==> config.mk <==
export PLATFORM = ihp-sg13g2
export DESIGN_NAME = atanh_arb_flat
export DESIGN_NICKNAME = d
export VERILOG_FILES = /design/src/rtl/atanh_pkg.sv /design/src/rtl/atanh_arb_if.sv /design/src/rtl/rr_arbiter.sv /design/src/rtl/atanh_arb.sv /design/src/flat_wrapper.sv
export SDC_FILE = /design/constraint.sdc
export NUM_CORES = 1
export LEC_CHECK = 0
export ABC_AREA = 1
export BUFFER_PORTS_ARGS = -buffer_cell sg13g2_buf_2
export CAP_MARGIN = 20
export CORE_UTILIZATION = 40
export CTS_CLUSTER_SIZE = 6
export DETAILED_ROUTE_END_ITERATION = 7
export PLACE_DENSITY = 0.66
export SETUP_SLACK_MARGIN = 0.2
export SLEW_MARGIN = 25
export SYNTH_ARGS = -nofsm -noshare
export SYNTH_HDL_FRONTEND = slang
export SYNTH_SLANG_ARGS = --single-unit
==> constraint.sdc <==
create_clock -name clk -period 4.3 [get_ports clk]
set_clock_uncertainty 0.15 [all_clocks]
set_input_delay 0.43 -clock clk [delete_from_list [all_inputs] [get_ports clk]]
set_output_delay 0.43 -clock clk [all_outputs]
set_load 0.03 [all_outputs]
==> src/rtl/atanh_pkg.sv <==
// Shared definitions for the atanh CORDIC arbiter slice: parameter defaults,
// FSM state encoding and fixed-point scale factors.
package atanh_pkg;

  localparam int N_REQ_DEF  = 4;   // requesters sharing the core
  localparam int DW_DEF     = 9;   // operand/result width, signed fixed point
  localparam int TO_CYC_DEF = 64;  // watchdog limit (timeout build only)

  // Fixed-point weights: tanh(a) operand LSB and atanh result LSB (pi/512).
  localparam real TANHA_LSB = 0.00390625;
  localparam real A_LSB     = 0.006135923151543;

  typedef enum logic [2:0] {
    IDLE,
    TRIG,
    WAIT_HI,
    WAIT_LO,
    DONE
  } state_t;

endpackage

==> src/rtl/atanh_arb_if.sv <==
// Requester-side request/response bundle of the atanh arbiter.
// master = requester front end, slave = arbiter.
interface atanh_arb_if
  import atanh_pkg::*;
#(
  parameter int N_REQ = N_REQ_DEF,
  parameter int DW    = DW_DEF
) ();

  localparam int IW = $clog2(N_REQ);

  logic [N_REQ-1:0]    req_vld;
  logic [N_REQ*DW-1:0] req_tanha;
  logic [N_REQ-1:0]    req_rdy;
  logic                rsp_vld;
  logic [IW-1:0]       rsp_id;
  logic signed [DW-1:0] rsp_a;
  logic                rsp_err;

  modport master (
    output req_vld, req_tanha,
    input  req_rdy, rsp_vld, rsp_id, rsp_a, rsp_err
  );

  modport slave (
    input  req_vld, req_tanha,
    output req_rdy, rsp_vld, rsp_id, rsp_a, rsp_err
  );

endinterface

==> src/rtl/rr_arbiter.sv <==
// Combinational round-robin pick: first set request at or after ptr_i,
// wrapping modulo N_REQ. The pointer register lives in the parent.
module rr_arbiter #(
  parameter int N_REQ = 4,
  localparam int IW   = $clog2(N_REQ)
) (
  input  logic [N_REQ-1:0] req_i,
  input  logic [IW-1:0]    ptr_i,
  output logic [N_REQ-1:0] gnt_o,
  output logic [IW-1:0]    gnt_idx_o,
  output logic             any_o
);

  localparam int SW = IW + 1;

  logic [N_REQ-1:0] rot;
  logic [IW-1:0]    off;
  logic [SW-1:0]    sum;

  // Rotate so the pointer sits at bit 0, take the lowest set bit, un-rotate.
  always_comb begin
    // NOTE: every output and temporary gets a default before any branch so no latch is inferred.
    rot       = '0;
    off       = '0;
    sum       = '0;
    gnt_idx_o = '0;
    gnt_o     = '0;
    any_o     = |req_i;
    rot       = N_REQ'({req_i, req_i} >> ptr_i);
    for (int k = N_REQ - 1; k >= 0; k--) begin
      if (rot[k]) off = IW'(k);
    end
    sum = {1'b0, ptr_i} + {1'b0, off};
    if (sum >= SW'(N_REQ)) sum = sum - SW'(N_REQ);
    gnt_idx_o = sum[IW-1:0];
    gnt_o     = any_o ? (N_REQ'(1) << gnt_idx_o) : '0;
  end

endmodule

==> src/rtl/atanh_arb.sv <==
// Round-robin arbiter/sequencer sharing one atanh CORDIC core among N_REQ
// requesters: grant, latch operand, pulse core_trig, track the core_vld
// window, return the result tagged with the requester id.
// Optional watchdog: define ATANH_ARB_TIMEOUT_EN.
module atanh_arb
  import atanh_pkg::*;
#(
  parameter int N_REQ  = N_REQ_DEF,
  parameter int DW     = DW_DEF,
  parameter int TO_CYC = TO_CYC_DEF
) (
  input  logic                 clk,
  input  logic                 rstn,
  atanh_arb_if.slave           bus,
  output logic                 core_trig,
  output logic signed [DW-1:0] core_tanha,
  input  logic                 core_vld,
  input  logic signed [DW-1:0] core_a,
  output logic                 busy
);

  localparam int IW = $clog2(N_REQ);

  if (N_REQ < 2 || N_REQ > 8) begin : g_bad_nreq
    $error("atanh_arb: N_REQ must lie in 2..8");
  end
  if (TO_CYC < 2) begin : g_bad_to
    $error("atanh_arb: TO_CYC must be at least 2");
  end

  state_t               state_q;
  logic [IW-1:0]        ptr_q, id_q, rsp_id_q;
  logic [N_REQ-1:0]     req_rdy_q;
  logic                 rsp_vld_q, core_trig_q, busy_q;
  logic signed [DW-1:0] core_tanha_q, rsp_a_q;

  logic [N_REQ-1:0]     gnt;
  logic [IW-1:0]        gnt_idx, ptr_d;
  logic                 any_req;
  logic signed [DW-1:0] tanha_d;

  rr_arbiter #(.N_REQ(N_REQ)) u_rr (
    .req_i    (bus.req_vld),
    .ptr_i    (ptr_q),
    .gnt_o    (gnt),
    .gnt_idx_o(gnt_idx),
    .any_o    (any_req)
  );

  // Operand of the winning requester and the pointer just past it.
  always_comb begin
    tanha_d = '0;
    for (int k = 0; k < N_REQ; k++) begin
      if (gnt[k]) tanha_d = bus.req_tanha[k*DW +: DW];
    end
    ptr_d = (gnt_idx == IW'(N_REQ - 1)) ? '0 : gnt_idx + IW'(1);
  end

`ifdef ATANH_ARB_TIMEOUT_EN
  localparam int CW = $clog2(TO_CYC + 1);
  logic [CW-1:0] cnt_q;
  logic          rsp_err_q;
  logic          to_hit;
  // DONE plus the registered strobe add two cycles, so expiry fires two counts
  // early and rsp_vld lands exactly TO_CYC cycles after the first WAIT_HI cycle.
  assign to_hit      = (cnt_q == CW'(TO_CYC - 2));
  assign bus.rsp_err = rsp_err_q;
`else
  assign bus.rsp_err = 1'b0;
`endif

  // Sequencer FSM with registered pulses, operand latch and response hold.
  always_ff @(posedge clk) begin
    if (!rstn) begin
      // NOTE: there is no storage array here; every register is reset because all outputs must read 0.
      state_q      <= IDLE;
      ptr_q        <= '0;
      id_q         <= '0;
      rsp_id_q     <= '0;
      req_rdy_q    <= '0;
      rsp_vld_q    <= 1'b0;
      core_trig_q  <= 1'b0;
      busy_q       <= 1'b0;
      core_tanha_q <= '0;
      rsp_a_q      <= '0;
`ifdef ATANH_ARB_TIMEOUT_EN
      cnt_q        <= '0;
      rsp_err_q    <= 1'b0;
`endif
    end else begin
      // NOTE: non-blocking assignments, so every branch sees the pre-edge register values.
      req_rdy_q   <= '0;
      rsp_vld_q   <= 1'b0;
      core_trig_q <= 1'b0;
`ifdef ATANH_ARB_TIMEOUT_EN
      if (state_q == WAIT_HI || state_q == WAIT_LO) cnt_q <= cnt_q + CW'(1);
`endif
      case (state_q)
        IDLE: begin
          if (any_req) begin
            req_rdy_q    <= gnt;
            core_tanha_q <= tanha_d;
            id_q         <= gnt_idx;
            ptr_q        <= ptr_d;
            busy_q       <= 1'b1;
            state_q      <= TRIG;
          end
        end
        TRIG: begin
          core_trig_q <= 1'b1;
          state_q     <= WAIT_HI;
`ifdef ATANH_ARB_TIMEOUT_EN
          cnt_q       <= '0;
`endif
        end
        WAIT_HI: begin
          if (core_vld) state_q <= WAIT_LO;
`ifdef ATANH_ARB_TIMEOUT_EN
          else if (to_hit) begin
            rsp_a_q   <= '0;
            rsp_id_q  <= id_q;
            rsp_err_q <= 1'b1;
            state_q   <= DONE;
          end
`endif
        end
        WAIT_LO: begin
          if (!core_vld) begin
            rsp_a_q   <= core_a;
            rsp_id_q  <= id_q;
            state_q   <= DONE;
`ifdef ATANH_ARB_TIMEOUT_EN
            rsp_err_q <= 1'b0;
`endif
          end
`ifdef ATANH_ARB_TIMEOUT_EN
          else if (to_hit) begin
            rsp_a_q   <= '0;
            rsp_id_q  <= id_q;
            rsp_err_q <= 1'b1;
            state_q   <= DONE;
          end
`endif
        end
        DONE: begin
          rsp_vld_q <= 1'b1;
          busy_q    <= 1'b0;
          state_q   <= IDLE;
        end
        default: state_q <= IDLE;
      endcase
    end
  end

  assign bus.req_rdy = req_rdy_q;
  assign bus.rsp_vld = rsp_vld_q;
  assign bus.rsp_id  = rsp_id_q;
  assign bus.rsp_a   = rsp_a_q;
  assign core_trig   = core_trig_q;
  assign core_tanha  = core_tanha_q;
  assign busy        = busy_q;

endmodule

==> src/flat_wrapper.sv <==
// flat-port wrapper written by rule: the top's interface ports become plain ports
module atanh_arb_flat import atanh_pkg::*;
#(
  parameter int N_REQ  = N_REQ_DEF,
  parameter int DW     = DW_DEF,
  parameter int TO_CYC = TO_CYC_DEF
)
  (clk, rstn, core_trig, core_tanha, core_vld, core_a, busy, bus_req_vld, bus_req_tanha, bus_req_rdy, bus_rsp_vld, bus_rsp_id, bus_rsp_a, bus_rsp_err);
  atanh_arb_if #(.N_REQ(N_REQ), .DW(DW)) bus_i ();
  input  logic clk;
  input  logic rstn;
  output logic core_trig;
  output logic signed [DW-1:0] core_tanha;
  input  logic core_vld;
  input  logic signed [DW-1:0] core_a;
  output logic busy;
  input wire logic [$bits(bus_i.req_vld)-1:0] bus_req_vld;
  input wire logic [$bits(bus_i.req_tanha)-1:0] bus_req_tanha;
  output wire logic [$bits(bus_i.req_rdy)-1:0] bus_req_rdy;
  output wire logic [$bits(bus_i.rsp_vld)-1:0] bus_rsp_vld;
  output wire logic [$bits(bus_i.rsp_id)-1:0] bus_rsp_id;
  output wire logic [$bits(bus_i.rsp_a)-1:0] bus_rsp_a;
  output wire logic [$bits(bus_i.rsp_err)-1:0] bus_rsp_err;
  assign bus_i.req_vld = bus_req_vld;
  assign bus_i.req_tanha = bus_req_tanha;
  assign bus_req_rdy = bus_i.req_rdy;
  assign bus_rsp_vld = bus_i.rsp_vld;
  assign bus_rsp_id = bus_i.rsp_id;
  assign bus_rsp_a = bus_i.rsp_a;
  assign bus_rsp_err = bus_i.rsp_err;
  atanh_arb #(.N_REQ(N_REQ), .DW(DW), .TO_CYC(TO_CYC)) u_core (.clk(clk), .rstn(rstn), .bus(bus_i), .core_trig(core_trig), .core_tanha(core_tanha), .core_vld(core_vld), .core_a(core_a), .busy(busy));
endmodule
==> ihp-sg13g2_excerpts/config.mk <==
# From ihp-sg13g2/config.mk (excerpt)
# A value set with ?= is a default, which the design's own settings replace.
export DONT_USE_CELLS += \
sg13g2_lgcp_1 \
sg13g2_sighold \
sg13g2_slgcp_1 \
sg13g2_dfrbp_2
export IO_PLACER_V ?= Metal2
export IO_PLACER_H ?= Metal3
export MIN_ROUTING_LAYER    ?= Metal2
export MAX_ROUTING_LAYER    ?= Metal5
==> ihp-sg13g2_excerpts/tech.lef <==
# From ihp-sg13g2/lef/sg13g2_tech.lef (excerpt)
LAYER Metal1
  TYPE ROUTING ;
  DIRECTION HORIZONTAL ;
  PITCH 0.42 ;
  WIDTH 0.16 ;
END Metal1
LAYER Metal2
  TYPE ROUTING ;
  DIRECTION VERTICAL ;
  PITCH 0.48 ;
  WIDTH 0.20 ;
END Metal2
LAYER Metal3
  TYPE ROUTING ;
  DIRECTION HORIZONTAL ;
  PITCH 0.42 ;
  WIDTH 0.20 ;
END Metal3
LAYER Metal4
  TYPE ROUTING ;
  DIRECTION VERTICAL ;
  PITCH 0.48 ;
  WIDTH 0.20 ;
END Metal4
LAYER Metal5
  TYPE ROUTING ;
  DIRECTION HORIZONTAL ;
  PITCH 0.42 ;
  WIDTH 0.20 ;
END Metal5
# From ihp-sg13g2/lef/sg13g2_stdcell.lef (excerpt)
SITE CoreSite
  CLASS CORE ;
  SIZE 0.48 BY 3.78 ;
END CoreSite
==> ihp-sg13g2_excerpts/setRC.tcl <==
# From ihp-sg13g2/setRC.tcl (excerpt)
# Resistance in kohm and capacitance in pF, per um of wire. Final timing uses extracted values instead.
set_layer_rc -layer Metal2 -resistance 2.53519E-03 -capacitance 1.69121E-04
set_layer_rc -layer Metal3 -resistance 1.54329E-03 -capacitance 1.82832E-04
set_layer_rc -layer Metal4 -resistance 6.31424E-04 -capacitance 1.66454E-04
set_layer_rc -layer Metal5 -resistance 6.84051E-04 -capacitance 8.57431E-05
set_wire_rc -signal -resistance 2.07259E-03 -capacitance 1.73072E-04
set_wire_rc -clock -resistance 2.48603E-03 -capacitance 1.44812E-04
==> ihp-sg13g2_excerpts/cells.lib <==
/* An excerpt, not the whole library; the values are those that the flow read. It holds, for a
   selection of cell families, the type with the most total area after synthesis. Some cells of the
   worst setup path after layout are included. Some of that path's arcs have their delay table, with
   only the index points near the path's slews and loads. Everything else is left out. */
/* ihp-sg13g2/lib/sg13g2_stdcell_typ_1p20V_25C.lib */
library (sg13g2_stdcell_typ_1p20V_25C) {
  delay_model : table_lookup;
  capacitive_load_unit (1,pf);
  leakage_power_unit : "1pW";
  time_unit : "1ns";
  voltage_unit : "1V";
  nom_temperature : 25;
  nom_voltage : 1.2;
  operating_conditions (sg13g2_stdcell_typ_1p20V_25C) {
    process : 1;
    temperature : 25;
    voltage : 1.2;
  }
  lu_table_template (TIMING_DELAY_7x7ds1) {
    variable_1 : input_net_transition;
    variable_2 : total_output_net_capacitance;
  }
  cell (sg13g2_a21oi_2) {
    area : 14.5152;
    pin (Y) {
      direction : "output";
      function : "!((A1*A2)+B1)";
      timing () {
        related_pin : "A2";
        timing_sense : negative_unate;
        timing_type : combinational;
        cell_rise (TIMING_DELAY_7x7ds1) {
          index_1 ("0.0186, 0.0966, 0.174");
          index_2 ("0.001, 0.0468");
          values ( \
            "0.0509954, 0.185723", \
            "0.0785486, 0.218856", \
            "0.0945351, 0.246691" \
          );
        }
      }
    }
    pin (A1) {
      direction : "input";
      capacitance : 0.00581304;
    }
    pin (A2) {
      direction : "input";
      capacitance : 0.00608028;
    }
    pin (B1) {
      direction : "input";
      capacitance : 0.00564011;
    }
  }
  cell (sg13g2_buf_1) {
    area : 7.2576;
    pin (X) {
      direction : "output";
      function : "A";
      timing () {
        related_pin : "A";
        timing_sense : positive_unate;
        timing_type : combinational;
        cell_fall (TIMING_DELAY_7x7ds1) {
          index_1 ("0.0186, 0.0966");
          index_2 ("0.001, 0.0234, 0.039");
          values ( \
            "0.0526983, 0.107891, 0.142774", \
            "0.0854813, 0.142136, 0.177085" \
          );
        }
      }
    }
    pin (A) {
      direction : "input";
      capacitance : 0.00226339;
    }
  }
  cell (sg13g2_dfrbpq_1) {
    area : 48.9888;
    cell_leakage_power : 510.516;
    pin (Q) {
      direction : "output";
      function : "IQ";
      timing () {
        related_pin : "CLK";
        timing_sense : non_unate;
        timing_type : rising_edge;
        cell_rise (TIMING_DELAY_7x7ds1) {
          index_1 ("0.0186, 0.0966");
          index_2 ("0.0234, 0.039");
          values ( \
            "0.221556, 0.264872", \
            "0.259702, 0.303134" \
          );
        }
      }
    }
    pin (CLK) {
      direction : "input";
      capacitance : 0.00276968;
    }
    pin (D) {
      direction : "input";
      capacitance : 0.00141962;
    }
    pin (RESET_B) {
      direction : "input";
      capacitance : 0.00508666;
    }
    ff (IQ,IQN) {
      clear : "RESET_B'";
      clocked_on : "CLK";
      next_state : "D";
    }
  }
  cell (sg13g2_inv_1) {
    area : 5.4432;
    cell_leakage_power : 63.0032;
    pin (Y) {
      direction : "output";
      function : "!(A)";
    }
    pin (A) {
      direction : "input";
      capacitance : 0.00286745;
    }
  }
  cell (sg13g2_nand2_1) {
    area : 7.2576;
    cell_leakage_power : 81.2456;
    pin (Y) {
      direction : "output";
      function : "!(A*B)";
      timing () {
        related_pin : "A";
        timing_sense : negative_unate;
        timing_type : combinational;
        cell_rise (TIMING_DELAY_7x7ds1) {
          index_1 ("0.0186, 0.0966, 0.174");
          index_2 ("0.001, 0.0234");
          values ( \
            "0.022718, 0.0868603", \
            "0.0437056, 0.129513", \
            "0.0541793, 0.163308" \
          );
        }
      }
      timing () {
        related_pin : "B";
        timing_sense : negative_unate;
        timing_type : combinational;
        cell_rise (TIMING_DELAY_7x7ds1) {
          index_1 ("0.0186, 0.0966");
          index_2 ("0.001, 0.0234, 0.039");
          values ( \
            "0.0264791, 0.090237, 0.133536", \
            "0.0522366, 0.133473, 0.178013" \
          );
        }
      }
    }
    pin (A) {
      direction : "input";
      capacitance : 0.00288593;
    }
    pin (B) {
      direction : "input";
      capacitance : 0.00297812;
    }
  }
  cell (sg13g2_nand3_1) {
    area : 9.072;
    pin (Y) {
      direction : "output";
      function : "!(A*B*C)";
      timing () {
        related_pin : "A";
        timing_sense : negative_unate;
        timing_type : combinational;
        cell_fall (TIMING_DELAY_7x7ds1) {
          index_1 ("0.0186, 0.0966");
          index_2 ("0.001, 0.0234");
          values ( \
            "0.0439296, 0.180243", \
            "0.0694206, 0.217081" \
          );
        }
      }
    }
    pin (A) {
      direction : "input";
      capacitance : 0.00287977;
    }
    pin (B) {
      direction : "input";
      capacitance : 0.00300949;
    }
    pin (C) {
      direction : "input";
      capacitance : 0.00297917;
    }
  }
  cell (sg13g2_nor2b_1) {
    area : 9.072;
    pin (Y) {
      direction : "output";
      function : "!(A+!B_N)";
      timing () {
        related_pin : "A";
        timing_sense : negative_unate;
        timing_type : combinational;
        cell_fall (TIMING_DELAY_7x7ds1) {
          index_1 ("0.0186, 0.0966, 0.174");
          index_2 ("0.001, 0.0234");
          values ( \
            "0.0218649, 0.0737125", \
            "0.0430792, 0.119788", \
            "0.0544813, 0.15415" \
          );
        }
      }
    }
    pin (A) {
      direction : "input";
      capacitance : 0.00292348;
    }
    pin (B_N) {
      direction : "input";
      capacitance : 0.00226593;
    }
  }
  cell (sg13g2_o21ai_1) {
    area : 9.072;
    cell_leakage_power : 126.64;
    pin (Y) {
      direction : "output";
      function : "!((A1+A2)*B1)";
    }
    pin (A1) {
      direction : "input";
      capacitance : 0.00337155;
    }
    pin (A2) {
      direction : "input";
      capacitance : 0.0033406;
    }
    pin (B1) {
      direction : "input";
      capacitance : 0.00320963;
    }
  }
}
======== Cells and area after synthesis, for the excerpt's cell types ========
cells by type
  cell              count  area of all instances (um2)
  dfrbpq_1          34     1665.6
  nand2_1           45     326.6
  nand3_1           27     244.9
  o21ai_1           26     235.9
  inv_1             41     223.2
  a21oi_2           9      130.6
  nor2b_1           9      81.6
  buf_1             10     72.6
  other types (13)  78     704.0
  all cells         279    3685.0

======== Cell delays on the worst setup path of the routed design ========
Extracted parasitics: loads include the wires, and delays are computed at the effective capacitance, not at the whole load.
launch
  path kind ............................... flip-flop to flip-flop
  clock arrival at the launching flip-flop .. 0.2223 ns
arc by arc
  cell      timing arc  edge in and out  input wire delay (ns)  input transition (ns)  load (pF)  cell delay (ns)  arrival at the output (ns)
  dfrbpq_1  CLK to Q    rise to rise     0.0000                 0.0374                 0.0377     0.2700           0.4924
  nand2_1   A to Y      rise to fall     0.0007                 0.1579                 0.0113     0.1231           0.6161
  nand2_1   B to Y      fall to rise     0.0001                 0.0963                 0.0047     0.0654           0.6816
  nand2_1   A to Y      rise to fall     0.0000                 0.0465                 0.0034     0.0492           0.7309
  nand2_1   A to Y      fall to rise     0.0000                 0.0479                 0.0033     0.0380           0.7690
  nand2_1   A to Y      rise to fall     0.0000                 0.0307                 0.0033     0.0437           0.8127
  nand2_1   A to Y      fall to rise     0.0000                 0.0335                 0.0067     0.0442           0.8569
  nand3_1   A to Y      rise to fall     0.0000                 0.0513                 0.0175     0.1587           1.0156
  nand2_2   B to Y      fall to rise     0.0002                 0.1744                 0.0424     0.1577           1.1735
  nand2_2   A to Y      rise to fall     0.0003                 0.1289                 0.0144     0.0921           1.2658
  buf_1     A to X      fall to fall     0.0000                 0.0698                 0.0260     0.1359           1.4018
  buf_1     A to X      fall to fall     0.0001                 0.0866                 0.0241     0.1392           1.5411
  nor3_1    B to Y      fall to rise     0.0003                 0.0811                 0.0042     0.1202           1.6616
  nor2b_1   A to Y      rise to fall     0.0000                 0.1131                 0.0063     0.0649           1.7265
  a21oi_2   A2 to Y     fall to rise     0.0000                 0.0429                 0.0021     0.0628           1.7893
end of the path
  arrival time ............................ 1.7893 ns
  data required time ...................... 4.2589 ns
  setup slack ............................. 2.4696 ns

==> reports/metrics.cfg <==
[synthesis]
ys_seq_area_frac = 0.452
synth_area_mm2 = 0.00369
yosys.area.top_type_share = 0.452
syn_area_per_cell_um2 = 13.2
synth_most_common_cell = nand2_1
synth_ff_type = dfrbpq_1
synthTopCellsByArea = dfrbpq_1 (45%), nand2_1 (8.9%), nand3_1 (6.6%)
ys_ff_latch = 34
postSynthCellCount = 279
synth_common_cells = nand2_1 (45), inv_1 (41), dfrbpq_1 (34)
synth.largest_area_cell = dfrbpq_1
synth_cell_types = 21
yosysWarnings = 1

[sta]
setup_viol = 0
hold_viol_final = 0
worst-slew-pin-transition_ns = 0.305
period_needed_ns = 1.83
slew_viol_final = 0
finalCritPeriodShare = 0.426
relSlewSlack = 0.878
setup_tns_ns = 0
rsz0062_at_grt = no
max_clock_freq_ghz = 0.546
layout_setup_ws_ns = 2.47
drv_fanout = 0

[floorplan]
die_area_mm2 = 0.0172
die_h_um = 131
num_rows = 25
initial_core_util = 0.408
core_area_mm2 = 0.00903
die_x_um = 131
nWellTaps = 0
io_pins = 80

[flow_run]
cap_violations = 0

[placed_design]
pre_cts_slack_ns = 2.28
routabilityCongestion = 0.586
numPortBuffers = 78
place_inst = 395
dp_hpwl_um = 6540

[worst_setup_path]
critPathArrivalTime_ns = 1.79
cp-end-kind = register
critPathLaunchType = register
required_ns = 4.26
cp_max_fo = 8
reg2reg_slack_ns = 2.47
r2r-end = u_core.core_tanha[3]
r2r_start = u_core.ptr_q[0]
reg2reg_depth = 14
worstSetupPathType = register to register

[global_routing]
grt_max_degree = 9
antenna_found_initial = 0
grt_pass1_vias = 2174
grt_pass1_wl_um = 12600
grt_overflow = 0
grt_usage = 0.0654

[clock_network]
clk_pin_slew_worst_paths_ns = 0.04
cts_max_level = 3
clock-root-buffer = buf_4
cts_hold_buf = 0
post_cts_resized = 0
clock_latency_ns = 0.23
clock_path_buffers = 2
post-cts-setup-buffer-count = 0
clock_sinks = 34
cts_tree = done
numCtsBuffers = 9

[drt]
viasPerCell = 4.95
wirelength_um = 7970
dr.pass1.iters = 4
vias = 2031
wl_per_cell_um = 19.4
ant_nets = 0
drt_first_iter_violations = 149
drcViolationCount = 0

[min_path]
hold_path.class = register to register
holdPathStages = 2
min_to = u_core.bus.rsp_a[5]
min_from = u_core.bus.rsp_a[5]

[final_layout]
fillers = 562
final_nets = 458
multi_input_area_mm2 = 0.00164
areaGrowthSynthToFinish_pct = 30.6
layout-drive-gt1-share = 0.256
fin_cells = 410
diodes = 0
register_area_mm2 = 0.00167
post-route-util = 0.533

[power_and_ir_drop]
power.leakage_nw = 281
power.total_mw = 1.22
p_per_area_mw_per_mm2 = 253
ir_drop_uv = 2160

[status]
status = finished, final reports clean

==> per-layer routing <==
layer | track usage | wire (um) | vias up
Metal1 | - | - | 1154
Metal2 | 0.166 | 4310 | 855
Metal3 | 0.104 | 3600 | 22
Metal4 | 0 | 58 | 0
Metal5 | 0 | 0 | -
==> how the worst max path moves through the flow <==
stage | end | startpoint
CTS | u_core.core_tanha[3] | u_core.ptr_q[0]
floorplan | u_core.core_tanha[1] | bus_req_vld[0]
global route | u_core.core_tanha[7] | u_core.ptr_q[0]
finish | u_core.core_tanha[3] | u_core.ptr_q[0]
detailed placement | u_core.core_tanha[3] | bus_req_vld[0]
global placement | u_core.core_tanha[8] | bus_req_vld[0]
==> critical path, stage by stage, from the launching register on <==
cell      delay [ns]
dfrbpq_1        0.27
nand2_1         0.12
nand2_1         0.07
nand2_1         0.05
nand2_1         0.04
nand2_1         0.04
nand2_1         0.04
nand3_1         0.16
nand2_2         0.16
nand2_2         0.09
buf_1           0.14
buf_1           0.14
nor3_1          0.12
nor2b_1         0.06
a21oi_2         0.06
==> cell type report <==
| type | instances | area share |
|---|---|---|
| repair buffers | 97 | 0.176 |
| tie cells | 35 | 0.0528 |
| flip-flops and latches | 34 | 0.346 |
| inverters | 44 | 0.0516 |
| clock inverters | 6 | 0.00678 |
| clock buffers | 9 | 0.0271 |
| multi-input cells | 185 | 0.340 |
==> sequential cells by signal, summed over array words and instances (netlist names) <==
signal              flops
u_core.bus.req_rdy      4
u_core.bus.rsp_a        9
u_core.bus.rsp_id       2
u_core.bus.rsp_vld      1
u_core.busy             1
u_core.core_tanha       9
u_core.core_trig        1
u_core.id_q             2
u_core.ptr_q            2
u_core.state_q          3
==> kinds of logic after synthesis <==
| group | share of synthesized area |
|---|---|
| compound gates | 0.153 |
| buf+inv | 0.100 |
| flops | 0.452 |
| other cells | 0.00394 |
| simple gates | 0.291 |
==> cell usage in the layout (no fill, tap or decap), types with 2 or more instances in the layout <==
| cell | netlist | layout |
|---|---|---|
| a21oi_2 | 9 | 9 |
| nor3_1 | 22 | 22 |
| nor4_1 | 3 | 3 |
| buf_4 | 2 | 9 |
| buf_1 | 10 | 19 |
| o21ai_1 | 26 | 26 |
| nor2b_1 | 9 | 9 |
| inv_1 | 41 | 47 |
| inv_2 | 2 | 2 |
| nand2_1 | 45 | 45 |
| nand3_1 | 27 | 27 |
| nor2_1 | 17 | 17 |
| a21oi_1 | 20 | 20 |
| nand2_2 | 4 | 4 |
| buf_2 | 2 | 78 |
| dfrbpq_1 | 34 | 34 |
| nor2_2 | 2 | 2 |
| tiehi | 1 | 34 |
==> stage by stage <==
stage | area [um2] | hold slack [ns]
after detailed placement | 4650 | 0.128
after floorplan | 3920 | 0.117
after global placement | 4650 | 0.125
after global routing | 4810 | 0.154
after CTS | 4810 | 0.140
final | 4810 | 0.137
==> where the power goes <==
part | internal, mW | switching [mW] | total, mW
registers | 0.519 | 0.0294 | 0.548
logic | 0.168 | 0.342 | 0.510
clock network | 0.0808 | 0.0794 | 0.160
total | 0.767 | 0.451 | 1.22
Note: power is estimated with default switching activity, not from simulation.
